`config.mk`:
```
export PLATFORM = ihp-sg13g2
export DESIGN_NAME = uio_uart_tx
export DESIGN_NICKNAME = d
export VERILOG_FILES = /design/src/rtl/uio_tx_pkg.sv /design/src/rtl/uio_baud_gen.sv /design/src/rtl/uio_uart_tx.sv
export SDC_FILE = /design/constraint.sdc
export NUM_CORES = 1
export LEC_CHECK = 0
export ABC_CLOCK_PERIOD_IN_PS = 2050
export BUFFER_PORTS_ARGS = -buffer_cell sg13g2_buf_2
export CAP_MARGIN = 5
export CELL_PAD_IN_SITES_DETAIL_PLACEMENT = 2
export CELL_PAD_IN_SITES_GLOBAL_PLACEMENT = 2
export CORE_MARGIN = 20
export CORE_UTILIZATION = 39
export CTS_CLUSTER_DIAMETER = 100
export CTS_CLUSTER_SIZE = 7
export DETAILED_ROUTE_END_ITERATION = 12
export PLACE_DENSITY_LB_ADDON = 0.1
export SLEW_MARGIN = 20
export SYNTH_ARGS = -nofsm -noshare
export SYNTH_HDL_FRONTEND = slang
export SYNTH_SLANG_ARGS = --single-unit
```
`constraint.sdc`:
```
create_clock -name clk -period 2.05 [get_ports clk]
set_input_delay 0.3075 -clock clk [delete_from_list [all_inputs] [get_ports clk]]
set_output_delay 0.3075 -clock clk [all_outputs]
set_load 0.05 [all_outputs]
```
`src/rtl/uio_tx_pkg.sv`:
```
// Shared types and frame constants for the UIO UART transmitter.
// The PARITY state exists only when UIO_TX_PARITY_EN is defined.
package uio_tx_pkg;

  typedef enum logic [2:0] {
    IDLE   = 3'd0,
    START  = 3'd1,
    DATA   = 3'd2,
`ifdef UIO_TX_PARITY_EN
    PARITY = 3'd3,
`endif
    STOP   = 3'd4
  } tx_state_e;

  localparam logic       START_BIT    = 1'b0;
  localparam logic       STOP_BIT     = 1'b1;
  localparam int         DATA_BITS    = 8;
  localparam logic [2:0] LAST_BIT_IDX = 3'(DATA_BITS - 1);
  localparam logic [7:0] UIO_OE_ON    = 8'h03;
  localparam logic [7:0] UIO_OE_OFF   = 8'h00;

`ifdef UIO_TX_PARITY_EN
  // Even parity: the parity bit makes the total count of ones even.
  function automatic logic even_parity(input logic [DATA_BITS-1:0] d);
    return ^d;
  endfunction
`endif

endpackage

```
`src/rtl/uio_baud_gen.sv`:
```
// Bit-period generator: one-cycle tick every CLKS_PER_BIT cycles while run is high.
module uio_baud_gen #(
  parameter int CLKS_PER_BIT = 87
) (
  input  logic clk,
  input  logic rst,
  input  logic run,
  output logic tick
);

  localparam int                CNT_W    = $clog2(CLKS_PER_BIT);
  localparam logic [CNT_W-1:0]  CNT_LAST = CNT_W'(CLKS_PER_BIT - 1);
  // The tick is registered, so it is raised one count early to land on the last count.
  localparam logic [CNT_W-1:0]  CNT_PRE  = CNT_W'(CLKS_PER_BIT - 2);

  logic [CNT_W-1:0] cnt_q, cnt_d;
  logic             tick_q, tick_d;

  // Next count and tick; counter held at zero while idle.
  always_comb begin
    cnt_d  = cnt_q;
    tick_d = 1'b0;
    if (!run) begin
      cnt_d  = {CNT_W{1'b0}};
      tick_d = 1'b0;
    end else if (cnt_q == CNT_LAST) begin
      cnt_d  = {CNT_W{1'b0}};
      tick_d = 1'b0;
    end else begin
      cnt_d  = cnt_q + CNT_W'(1);
      tick_d = (cnt_q == CNT_PRE);
    end
  end

  // Counter and tick registers.
  always_ff @(posedge clk) begin
    if (rst) begin
      cnt_q  <= {CNT_W{1'b0}};
      tick_q <= 1'b0;
    end else begin
      cnt_q  <= cnt_d;
      tick_q <= tick_d;
    end
  end

  assign tick = tick_q;

endmodule

```
`src/rtl/uio_uart_tx.sv`:
```
// 8N1 UART transmitter driving a two-pin UIO bus (bit0 = line, bit1 = busy).
// Define UIO_TX_PARITY_EN for an 8E1 frame with an even-parity bit.
module uio_uart_tx
  import uio_tx_pkg::*;
#(
  parameter int CLKS_PER_BIT = 87
) (
  input  logic       clk,
  input  logic       rst,
  input  logic [7:0] tx_data,
  input  logic       tx_valid,
  output logic       tx_ready,
  output logic [7:0] uio_out,
  output logic [7:0] uio_oe
);

  tx_state_e  state_q, state_d;
  logic [7:0] data_q, data_d;
  logic [2:0] bit_idx_q, bit_idx_d;
  logic       line_q, line_d;
  logic       busy_q, busy_d;
  logic       ready_q, ready_d;
  logic [7:0] oe_q;
  logic       tick;
  logic       run_s;
  logic       accept_s;

  assign run_s    = (state_q != IDLE);
  assign tx_ready = ready_q & ~rst;
  assign accept_s = tx_valid & tx_ready;

  uio_baud_gen #(
    .CLKS_PER_BIT(CLKS_PER_BIT)
  ) u_baud (
    .clk (clk),
    .rst (rst),
    .run (run_s),
    .tick(tick)
  );

  // Frame sequencing: next state, latched byte and bit index.
  always_comb begin
    state_d   = state_q;
    data_d    = data_q;
    bit_idx_d = bit_idx_q;
    case (state_q)
      IDLE: begin
        if (accept_s) begin
          state_d   = START;
          data_d    = tx_data;
          bit_idx_d = 3'd0;
        end else begin
          state_d = IDLE;
        end
      end
      START: begin
        if (tick) begin
          state_d   = DATA;
          bit_idx_d = 3'd0;
        end else begin
          state_d = START;
        end
      end
      DATA: begin
        if (tick) begin
          if (bit_idx_q == LAST_BIT_IDX) begin
`ifdef UIO_TX_PARITY_EN
            state_d = PARITY;
`else
            state_d = STOP;
`endif
          end else begin
            bit_idx_d = bit_idx_q + 3'd1;
          end
        end else begin
          state_d = DATA;
        end
      end
`ifdef UIO_TX_PARITY_EN
      PARITY: begin
        if (tick) begin
          state_d = STOP;
        end else begin
          state_d = PARITY;
        end
      end
`endif
      STOP: begin
        if (tick) begin
          state_d = IDLE;
        end else begin
          state_d = STOP;
        end
      end
      default: state_d = IDLE;
    endcase
  end

  // Output decode from the next state so pins change together with the state register.
  always_comb begin
    line_d = STOP_BIT;
    case (state_d)
      IDLE:    line_d = STOP_BIT;
      START:   line_d = START_BIT;
      DATA:    line_d = data_d[bit_idx_d];
`ifdef UIO_TX_PARITY_EN
      PARITY:  line_d = even_parity(data_d);
`endif
      STOP:    line_d = STOP_BIT;
      default: line_d = STOP_BIT;
    endcase
    busy_d  = (state_d != IDLE);
    ready_d = (state_d == IDLE);
  end

  // State and pin registers; reset aborts any frame and idles the line high.
  always_ff @(posedge clk) begin
    if (rst) begin
      state_q   <= IDLE;
      data_q    <= 8'h00;
      bit_idx_q <= 3'd0;
      line_q    <= STOP_BIT;
      busy_q    <= 1'b0;
      ready_q   <= 1'b0;
      oe_q      <= UIO_OE_OFF;
    end else begin
      state_q   <= state_d;
      data_q    <= data_d;
      bit_idx_q <= bit_idx_d;
      line_q    <= line_d;
      busy_q    <= busy_d;
      ready_q   <= ready_d;
      oe_q      <= UIO_OE_ON;
    end
  end

  assign uio_out = {6'b000000, busy_q, line_q};
  assign uio_oe  = oe_q;

endmodule

```
; Yosys cells after proc, flatten, opt, wreduce, memory -nomap -nowiden
; Index checks and enable logic that the tools add are counted.
; W data, S select, Z words.
[word_totals]
word_cells = 46
ff_bits = 33
inputBits = 11
[classes]
reduce_logical = 5
magnitude_cmp = 1
eq_ne = 8
muxes = 17
bitwise_logic = 4
addsub = 2
[op_table]
columns = op, n
row1 = $mux W3, 7
row2 = $mux W8, 2
row3 = $eq A7 B7 Y1 const B, 2
row4 = $pmux W3 S4, 1
row5 = $pmux W3 S3, 1
row6 = $add A7 B1 Y7 const B, 1
row7 = $eq A3 B1 Y1 const B, 2
row8 = $eq A3 B2 Y1 const B, 2
row9 = $eq A3 B3 Y1 const B, 2
row10 = $logic_not A3 Y1, 2
row11 = $reduce_bool A3 Y1, 2
row12 = $lt A3 B4 Y1 const B, 1
row13 = $mux W2, 2
row14 = $add A3 B1 Y3 const B, 1
row15 = $bmux W1 S3, 1
row16 = $reduce_or A3 Y1, 1
row17 = $and A1 B1 Y1, 2
row18 = $mux W1, 2
row19 = $not A1 Y1, 2
row20 = $pmux W1 S2, 1

; Depth between registers and ports, before layout
; Gate-level depths: netlist of the first run.
[depth]
word_depth = 8
mapped_depth = 9
depth_no_buf = 7

; Modules after synthesis
; A second synthesis of the first run with hierarchy kept.
[hier_totals]
cells_unflattened = 174
hier_area_um2 = 2645.3
[by_module_without_submodules]
columns = mod, instances, seq_area_each_um2, area_each_um2, cells_each
row1 = uio_uart_tx, 1, 881.8, 1881.5, 129
row2 = uio_baud_gen, 1, 391.9, 763.9, 45

; Least setup slack after synthesis of the first run
; No wires, ideal clock.
[synth_timing]
path_kind = input to register
from = input port rst
to = register line_q
path_buffers = 2
slack_ns = 0.488
t_arrival_ns = 1.443
path_stages = 9
path_cell_list = buf_4 > nor2b_2 > and3_2 > buf_8 > mux2_1 > mux2_1 > nand4_1 > nand4_1 > a21o_1
[synth_via]
elab_chain_cells = 8
elab_cells_between_ends = 14
[synth_rtl]
columns = item, line
row1 = from (decl), uio_uart_tx.sv:9  ; input logic rst,
row2 = $not A1 Y1 (*), uio_uart_tx.sv:29  ; assign tx_ready = ready_q & ~rst;
row3 = $and A1 B1 Y1 (*), uio_uart_tx.sv:29
row4 = via tx_ready, uio_uart_tx.sv:12  ; output logic tx_ready,
row5 = $and A1 B1 Y1 (*), uio_uart_tx.sv:30  ; assign accept_s = tx_valid & tx_ready;
row6 = $mux W3 or $mux W8 (tied branches), uio_uart_tx.sv:48  ; if (accept_s) begin
row7 = $pmux W3 S3 or $mux W8 (tied branches), uio_uart_tx.sv:46  ; case (state_q)
row8 = $bmux W1 S3, uio_uart_tx.sv:105  ; DATA: line_d = data_d[bit_idx_d];
row9 = $mux W1 (not written as such), uio_uart_tx.sv:105
row10 = $pmux W1 S2 (*), uio_uart_tx.sv:102  ; case (state_d)
row11 = to (signal assigned), uio_uart_tx.sv:130  ; line_q <= line_d;
row12 = to (decl), uio_uart_tx.sv:20  ; logic line_q, line_d;
; Mark *: on every way through the listed nets, which the timed path passes. The rest lies on a longest branch. The select of a mux whose other input is x is not followed.
; A chain may end at the register's enable or synchronous reset.

; Final worst setup path of the first run
[layout_timing]
from = register state_q[2]
to = register line_q
[layout_via]
elab_chain_cells = 5
elab_cells_between_ends = 14
[layout_rtl]
columns = item, line
row1 = from (decl), uio_uart_tx.sv:17  ; tx_state_e state_q, state_d;
row2 = from (signal assigned), uio_uart_tx.sv:127  ; state_q <= state_d;
row3 = "$eq A3 B2 Y1, or another cell as far along", uio_uart_tx.sv:46
row4 = "$pmux W3 S3, or another cell as far along", uio_uart_tx.sv:46
row5 = $bmux W1 S3 or $pmux W3 S4 (tied branches), "uio_uart_tx.sv:105, uio_uart_tx.sv:46"
row6 = "$mux W1 (not written as such), or another cell as far along", uio_uart_tx.sv:105
row7 = $pmux W1 S2 (*), uio_uart_tx.sv:102
; Every way passes the cells marked *; elsewhere a longest branch is shown, timed or not. The select of a mux whose other input is x is not followed.

==> flow_summary.json, run 1 <==
{
  "status": "complete, no violations",
  "synth_cells": 143,
  "cp_common_cell": "mux2_1",
  "drt_iter0_drc": 21,
  "dr.pass1.iters": 4,
  "min_period_ps": 1650,
  "maxCapViolCount": 0,
  "clock-sinks": 26,
  "clk_latency_ps": 200,
  "slew-limit-headroom_pct": 82.0,
  "cp.arrival_ps": 1730,
  "synthMuxAreaShare_pct": 9.62,
  "synthFlopType": "dfrbpq_1",
  "synthTopCellsByArea": "dfrbpq_1, mux2_1, buf_1, nor2_1, and2_1",
  "cp_max_fo": 8,
  "die_h_um": 119,
  "dr_wl_metal3_um": 1740,
  "viasPerCell": 5.06,
  "finClkSkew_ps": 2.46,
  "drt_wl_total_um": 4460,
  "crit_chain": "nor3_2 > and3_2 > buf_1 > mux2_1 > mux2_1 > nand3_1 > nand4_1 > a21o_1",
  "holdCritStartpoint": "u_baud.cnt_q[0]$_SDFF_PP0_",
  "path_clk_slew_ps": 50,
  "fmax_mhz": 607,
  "syn-cell-area_um2": 2450,
  "postCtsSetupRepairBufs": 0,
  "cts_hold_buf": 0,
  "worst_pin_slew_ps": 451,
  "diodes": 0,
  "wl_metal4_um": 15,
  "cts_htree_levels": 2,
  "grt_pass1_vias": 1069,
  "synth_top_area_share_pct": 52.0,
  "worstReg2RegStart": "state_q[2]$_SDFF_PP0_",
  "antenna_found_initial": 0,
  "fin_nets": 197,
  "gr-usage-all-layers_pct": 4.64,
  "via_count": 942,
  "io_pins": 28,
  "grt_overflow_total": 0,
  "tap_cells": 0,
  "placed_area_um2": 2710,
  "grt_first_pass_wirelength_um": 7010,
  "synth_compound_area_share_pct": 5.40,
  "synth.distinct_cells": 28,
  "worst_path_largest_cell_delay_ps": 250,
  "synthSimpleGateAreaFrac_pct": 21.2,
  "synth_comb_area_leader": "simple AND/OR/NAND/NOR gates",
  "min_path_type": "register to register",
  "row_count": 20,
  "final_cell_count_no_fill": 186,
  "hpwl_um": 3570,
  "synthToLayoutAreaGrowth_pct": 14.1,
  "cts.path.max_buffers": 2,
  "maxSlewViolCount": 0,
  "crit_start": "state_q[2]$_SDFF_PP0_",
  "drv_fanout": 0,
  "synth_warnings": 1,
  "hold_viol": 0,
  "power_density_nw_per_um2": 351,
  "yosysTopAreaCell": "dfrbpq_1",
  "crit_path_start_kind": "register",
  "grt_setup_unrepaired": "false",
  "start_util_pct": 41.2,
  "design_area_um2": 2800,
  "drive_gt1_share_pct": 13.4,
  "avgSynthCellArea_um2": 17.1,
  "cp-end-kind": "register",
  "setup_viol": 0,
  "tns_ps": 0,
  "globalplace.congestion": 0.516,
  "worstPathRequired_ps": 2140,
  "wl_per_cell_um": 24.0,
  "die_width_um": 119,
  "ys_seq_area_share_pct": 52.0,
  "final.period_utilization_pct": 80.3,
  "ant_nets": 0,
  "ir_drop_mv": 2.05,
  "crit_type": "register to register",
  "leakage_uw": 0.199,
  "r2r_slack_ps": 400,
  "synth_seq_cells": 26,
  "drc": 0,
  "slowest_stage": "dfrbpq_1",
  "cts_tree": "done",
  "grt_max_degree": 9,
  "placedCellCount": 179,
  "cts_root_buffer": "buf_4",
  "cts_resized": 0,
  "top_layer": "Metal4",
  "cts_made_buffers": 5,
  "drt-metal2-wl_um": 2710,
  "io_buffers": 15,
  "dieArea_um2": 14200,
  "core_area_um2": 5950,
  "synth_xor_area_share_pct": 2.96
}
## layout make-up
cell class                 count  area [um^2]
fill                         406         3150
sequential                    26         1270
multi-input combinational     89          962
tie                           38          276
timing repair buffer          19          165
clock buffer                   5         72.6
inverter                       7         38.1
clock inverter                 2         10.9
## power breakdown
| part | switching, uW | total (uW) | internal [uW] |
|---|---|---|---|
| clock network | 110 | 203 | 93.2 |
| logic | 57.1 | 80.1 | 23.0 |
| registers | 3.35 | 698 | 694 |
## worst paths after layout
path | to | cells after the start
setup / recovery | line_q$_SDFF_PP1_ | 8
setup reg to reg | line_q$_SDFF_PP1_ | 8
hold reg to reg | u_baud.cnt_q[0]$_SDFF_PP0_ | 1
hold / removal | u_baud.cnt_q[0]$_SDFF_PP0_ | 1
## cell usage after synthesis (all sizes together) (5+ instances only)
cell and n:
mux2 13, and2 11, buf 19, a21oi 6, inv 7, nand3 5
nor2 15, nand4 6, dfrbpq 26, nand2 7
## critical path: cells and delay by family (launching register included)
family | cells | cell delay, ps
muxes | 2 | 360
and+or+nand+nor | 4 | 550
DFF | 1 | 250
AOI/OAI and AO/OA | 1 | 130
buffers and inverters | 1 | 240
## flip-flops by register name, indices dropped and copies added, names as in the netlist
register / cells
data_q: 8
u_baud.cnt_q: 7
bit_idx_q: 3
state_q: 3
busy_q: 1
line_q: 1
ready_q: 1
u_baud.tick: 1
uio_oe: 1
## per-stage QoR
stage / hold WS (ps) / total power (uW) / utilization (%) / worst slack [ps]
2_1_floorplan: 271 / 774 / - / 488
3_3_place_gp: 291 / 784 / 45.6 / 428
3_5_place_dp: 296 / 785 / 45.6 / 409
4_1_cts: 310 / 990 / 47.0 / 388
5_1_grt: 329 / 1020 / 47.0 / 290
6_report: 308 / 981 / 47.0 / 403
## layout by cell type, fill, tap and decap left out, drive strengths merged
master  synthesis  layout
dfrbpq         26      26
tiehi           1      26
buf            19      24
nor2           15      15
mux2           13      13
tielo           1      12
and2           11      11
inv             7       9
nand2           7       7
a21oi           6       6
nand4           6       6
nand3           5       5
nand2b          4       4
nor2b           4       4
nor3            4       4
o21ai           3       3
xnor2           3       3
xor2            2       2
a21o            2       2
and3            1       1
a22oi           1       1
a221oi          1       1
nor4            1       1
## logic make-up after synthesis
logic type,Yosys count
simple gates,58
flops,26
compound gates,13
xor+xnor,5
buf+inv,26
other cells,2
mux,13
## per-layer routing
metal	GRT usage (%)	up-vias
Metal1	-	530
Metal2	12.8	409
Metal3	6.63	3
Metal4	0	0
Metal5	0	-
Note: power is estimated with default switching activity, not from simulation.
==> run 2: changes to the inputs <==
--- a/config.mk
+++ b/config.mk
@@ -5,13 +5,13 @@
 export SDC_FILE = /design/constraint.sdc
 export NUM_CORES = 1
 export LEC_CHECK = 0
-export ABC_CLOCK_PERIOD_IN_PS = 2050
+export ABC_CLOCK_PERIOD_IN_PS = 1400
 export BUFFER_PORTS_ARGS = -buffer_cell sg13g2_buf_2
 export CAP_MARGIN = 5
 export CELL_PAD_IN_SITES_DETAIL_PLACEMENT = 2
 export CELL_PAD_IN_SITES_GLOBAL_PLACEMENT = 2
 export CORE_MARGIN = 20
-export CORE_UTILIZATION = 39
+export CORE_UTILIZATION = 33
 export CTS_CLUSTER_DIAMETER = 100
 export CTS_CLUSTER_SIZE = 7
 export DETAILED_ROUTE_END_ITERATION = 12
==> constraint.sdc (replaced) <==
create_clock -name clk -period 1.4 [get_ports clk]
set_input_delay 0.21 -clock clk [delete_from_list [all_inputs] [get_ports clk]]
set_output_delay 0.21 -clock clk [all_outputs]
set_load 0.05 [all_outputs]
==> run 2 against run 1 <==
Compared with the run above:
- maximum frequency grew 23%
- global-route usage fell by 0.57 points
- count of clock-buffer cells in the layout is the same
- combinational power up 56%
- non-clock buffer count rose by 14
- clock skew down 0.73 ps
- sequential power up 46%
- setup slack worse by 340 ps
- routed wire length is 5.0% higher
- highest routed layer unchanged
==> flow_summary.json, run 2 (same netlist as run 1, synthesis figures left out) <==
{
  "drt_wl_total_um": 4690,
  "gr-usage-all-layers_pct": 4.08,
  "regArea_um2": 1280,
  "maxSlewViolCount": 0,
  "via_count": 1021,
  "crit_path_start_kind": "register",
  "cts_hold_buf": 0,
  "grt_overflow_total": 0,
  "diodes": 0,
  "fillCellCount": 501,
  "grt_max_degree": 9,
  "core_area_um2": 7150,
  "slew-limit-headroom_pct": 85.7,
  "slowest_stage": "dfrbpq_2",
  "tap_cells": 0,
  "layout_common_cells": "tiehi, dfrbpq_1, buf_2, buf_1, nor2_1",
  "regMostFlops": "data_q",
  "drv_fanout": 0,
  "dieArea_um2": 15900,
  "clock-sinks": 26,
  "cp-end-kind": "register",
  "drc": 0,
  "fmax_mhz": 749,
  "cp_common_cell": "nand4_1",
  "hpwl_um": 3690,
  "holdWs_ps": 299,
  "cp_max_fo": 5,
  "start_util_pct": 34.3,
  "cts.path.max_buffers": 2,
  "cts_root_buffer": "buf_4",
  "min_path_type": "input pin to register",
  "path_clk_slew_ps": 50,
  "io_buffers": 15,
  "finClkSkew_ps": 1.73,
  "final.period_utilization_pct": 95.3,
  "tns_ps": 0,
  "crit_type": "register to register",
  "cp.arrival_ps": 1420,
  "maxCapViolCount": 0,
  "die_h_um": 126,
  "drive_gt1_share_pct": 15.0,
  "die_width_um": 126,
  "power_density_nw_per_um2": 495,
  "design_area_um2": 2920,
  "leakage_uw": 0.265,
  "wl_per_cell_um": 23.4,
  "worstPathRequired_ps": 1490,
  "final_cell_count_no_fill": 200,
  "cts_htree_levels": 2,
  "drt_iter0_drc": 51,
  "synthToLayoutAreaGrowth_pct": 19.2,
  "multi_input_area_um2": 962,
  "clk_latency_ps": 190,
  "grt_setup_unrepaired": "true",
  "crit_chain": "buf_1 > nor2b_2 > nand4_1 > a221oi_1 > buf_2 > mux2_1 > nand3_1 > nand4_1 > a21o_1",
  "grt_pass1_vias": 1118,
  "viasPerCell": 5.11,
  "top_regs": "data_q: 8 flops, u_baud.cnt_q: 7 flops",
  "worst_pin_slew_ps": 360,
  "power_uw": 1450,
  "row_count": 22,
  "globalplace.congestion": 0.516,
  "ant_nets": 0,
  "placedCellCount": 185,
  "placed_area_um2": 2780,
  "status": "complete, no violations",
  "ir_drop_mv": 4.25,
  "worst_path_largest_cell_delay_ps": 210,
  "largest_reg_flops": 8,
  "dr.pass1.iters": 4,
  "io_pins": 28,
  "setup_viol": 0,
  "min_period_ps": 1330,
  "cts_tree": "done",
  "hold_viol": 0,
  "final_common_cell": "tiehi",
  "antenna_found_initial": 0,
  "cts_made_buffers": 5,
  "grt_first_pass_wirelength_um": 7030,
  "fin_nets": 211
}
## run 2: worst paths after layout
kind                              startpoint                          to  slack (ps)  depth (start not counted)
hold / removal                    tx_data[6]        data_q[6]$_SDFF_PP0_         300                          3
setup reg to reg       state_q[0]$_SDFF_PP0_           line_q$_SDFF_PP1_          70                          9
setup / recovery       state_q[0]$_SDFF_PP0_           line_q$_SDFF_PP1_          70                          9
hold reg to reg   u_baud.cnt_q[0]$_SDFF_PP0_  u_baud.cnt_q[0]$_SDFF_PP0_         310                          1
## run 2: report_power, final
part | switching (uW) | internal (uW) | total, uW
registers | 4.35 | 1020 | 1020
logic | 85.3 | 39.5 | 125
clock network | 165 | 137 | 301
## run 2: metal layers
metal | vias to the layer above | GRT usage, % | part of all wire [%] | wire length (um)
Metal3 | 10 | 6.51 | 43 | 2020
Metal2 | 453 | 10.3 | 56 | 2630
Metal5 | - | 0 | 0 | 0
Metal1 | 558 | - | - | -
Metal4 | 0 | 0 | 0.73 | 34
## run 2: metrics by stage
stage | worst slack (ps) | utilization, %
2_1_floorplan | -17.8 | -
3_3_place_gp | 11.3 | 38.9
3_5_place_dp | -14.2 | 38.9
4_1_cts | 11.4 | 40.0
5_1_grt | -10.3 | 40.9
6_report | 65.2 | 40.9
## run 2: layout make-up
type | instances | area share [%]
clock inverter | 2 | 0.372
inverter | 7 | 1.30
sequential | 26 | 43.8
clock buffer | 5 | 2.48
timing repair buffer | 33 | 9.75
multi-input combinational | 89 | 32.9
tie | 38 | 9.44
## run 2: critical path, delay by kind of cell, from the launching register on
family,cells,cell delay (ps)
AOI/OAI and AO/OA,2,270
buffers and inverters,2,230
DFF,1,210
muxes,1,180
and+or+nand+nor,4,340
## run 2: what timing repair did
action,4_1_cts,5_1_grt
pin swaps,0,2
gates resized for setup,1,2
setup endpoints to repair,1,1
setup buffers,0,8
gates cloned,0,0
==> run 3: changes to the inputs <==
--- a/config.mk
+++ b/config.mk
@@ -11,7 +11,7 @@
 export CELL_PAD_IN_SITES_DETAIL_PLACEMENT = 2
 export CELL_PAD_IN_SITES_GLOBAL_PLACEMENT = 2
 export CORE_MARGIN = 20
-export CORE_UTILIZATION = 33
+export CORE_UTILIZATION = 25
 export CTS_CLUSTER_DIAMETER = 100
 export CTS_CLUSTER_SIZE = 7
 export DETAILED_ROUTE_END_ITERATION = 12
==> run 3 against run 2 <==
Compared with the run above:
- critical path depth decreased by 1
- routed wire length grew 4.4%
- flip-flop and latch count did not move
- cell count decreased by 3.0%
- register-to-register slack about the same
- first-iteration DRC count down 3.9%
- utilization decreased by 9.9 points
- total power rose by 0.72%
- clock power increased by 4%
- sequential power hardly changed
- critical path type unchanged
- critical endpoint unchanged
- largest power group unchanged
==> flow_summary.json, run 3 (same netlist as run 1, synthesis figures left out) <==
{
  "crit_start": "state_q[2]$_SDFF_PP0_",
  "finClkSkew_ps": 5.65,
  "synthToLayoutAreaGrowth_pct": 17.8,
  "utilization_pct": 31.0,
  "setup_viol": 0,
  "maxCapViolCount": 0,
  "viasPerCell": 5.15,
  "drive_gt1_share_pct": 16.0,
  "grt_overflow_total": 0,
  "cp.arrival_ps": 1430,
  "grt_max_degree": 9,
  "gr-usage-all-layers_pct": 3.67,
  "placedCellCount": 186,
  "cts_htree_levels": 2,
  "power_density_nw_per_um2": 505,
  "final_common_cell": "tiehi",
  "clkPwrFrac_pct": 21.5,
  "via_count": 1000,
  "row_count": 25,
  "worst_pin_slew_ps": 362,
  "slew-limit-headroom_pct": 85.6,
  "regMostFlops": "data_q",
  "worst_path_largest_cell_delay_ps": 240,
  "hold_viol": 0,
  "p_seq_share_pct": 70.0,
  "p_int_uw": 1190,
  "slowest_stage": "dfrbpq_2",
  "leakage_uw": 0.401,
  "layout_common_cells": "tiehi, dfrbpq_1, buf_2, nor2_1, mux2_1",
  "globalplace.congestion": 0.499,
  "p_sw_uw": 266,
  "ant_nets": 0,
  "antenna_found_initial": 0,
  "cts_root_buffer": "buf_4",
  "largest_reg_flops": 8,
  "cp_common_cell": "mux2_1",
  "crit_type": "register to register",
  "wl_per_cell_um": 25.2,
  "final.period_utilization_pct": 95.5,
  "fmax_mhz": 748,
  "holdCritStartpoint": "tx_data[0]",
  "post-place-ws_ps": -8.61,
  "min_period_ps": 1340,
  "io_buffers": 15,
  "crit_path_start_kind": "register",
  "core_area_um2": 9300,
  "start_util_pct": 26.4,
  "fin_nets": 205,
  "die_h_um": 139,
  "dieArea_um2": 19300,
  "drt_iter0_drc": 49,
  "grt_first_pass_wirelength_um": 7760,
  "cp-end-kind": "register",
  "drv_fanout": 0,
  "die_width_um": 139,
  "power.switching_fraction_pct": 18.3,
  "holdWs_ps": 293,
  "cts_tree": "done",
  "p_comb_share_pct": 8.4,
  "top_regs": "data_q: 8 flops, u_baud.cnt_q: 7 flops",
  "min_path_type": "input pin to register",
  "io_pins": 28,
  "worstPathRequired_ps": 1490,
  "path_clk_slew_ps": 50,
  "ir_drop_mv": 1.95,
  "grt_setup_unrepaired": "true",
  "cts_made_buffers": 5,
  "grt_pass1_vias": 1179,
  "setup_slack_ps": 62.4,
  "crit_chain": "nor3_2 > and3_2 > buf_8 > mux2_1 > mux2_1 > nand3_1 > nand4_1 > a21o_1",
  "dr.pass1.iters": 3,
  "maxSlewViolCount": 0,
  "clk_latency_ps": 200,
  "clock-sinks": 26,
  "status": "complete, no violations",
  "hpwl_um": 4010,
  "drc": 0,
  "tap_cells": 0,
  "worstReg2RegStart": "state_q[2]$_SDFF_PP0_",
  "final_cell_count_no_fill": 194,
  "drt_wl_total_um": 4890,
  "cts.path.max_buffers": 2,
  "cp_max_fo": 7,
  "diodes": 0
}
run 3: stage by stage:
stage | TNS [ps] | area, um^2 | total power, uW
2_1_floorplan | -17.8 | 2740 | 1140
3_3_place_gp | 0 | 2790 | 1160
3_5_place_dp | -8.61 | 2790 | 1160
4_1_cts | 0 | 2870 | 1470
5_1_grt | -47.8 | 2890 | 1510
6_report | 0 | 2890 | 1460
run 3: power by group through the flow:
stage	registers (uW)	clock network, uW	logic, uW
2_1_floorplan	1040	0	101
3_3_place_gp	1040	0	120
3_5_place_dp	1040	0	120
4_1_cts	1020	327	121
5_1_grt	1020	354	135
6_report	1020	314	123
run 3: layer usage:
metal / wire [um] / global-route usage [%] / part of all wire, %
Metal2: 2850 / 9.43 / 58
Metal3: 2040 / 5.73 / 42
Metal4: 0 / 0 / 0
Metal5: 0 / 0 / 0
run 3: final timing paths:
path	depth (start not counted)	slack (ps)	to
min	3	290	data_q[0]$_SDFF_PP0_
max	8	60	line_q$_SDFF_PP1_
min reg2reg	1	320	u_baud.cnt_q[0]$_SDFF_PP0_
max reg2reg	8	60	line_q$_SDFF_PP1_
run 3: layout make-up:
type	instances	area (um^2)
sequential	26	1280
fill	677	6410
multi-input combinational	89	962
tie	38	276
timing repair buffer	27	249
clock inverter	2	10.9
inverter	7	38.1
clock buffer	5	72.6
run 3: what timing repair did:
item	4_1_cts	5_1_grt
setup buffers	0	1
pin swaps	0	3
setup endpoints to repair	1	1
hold buffers	0	0
gates resized for setup	1	3
run 3: critical path: cells and delay by family (launching register included):
family                 cells  cell delay [ps]
DFF                        1              240
AOI/OAI and AO/OA          1              120
and+or+nand+nor            4              480
buffers and inverters      1               90
muxes                      2              300
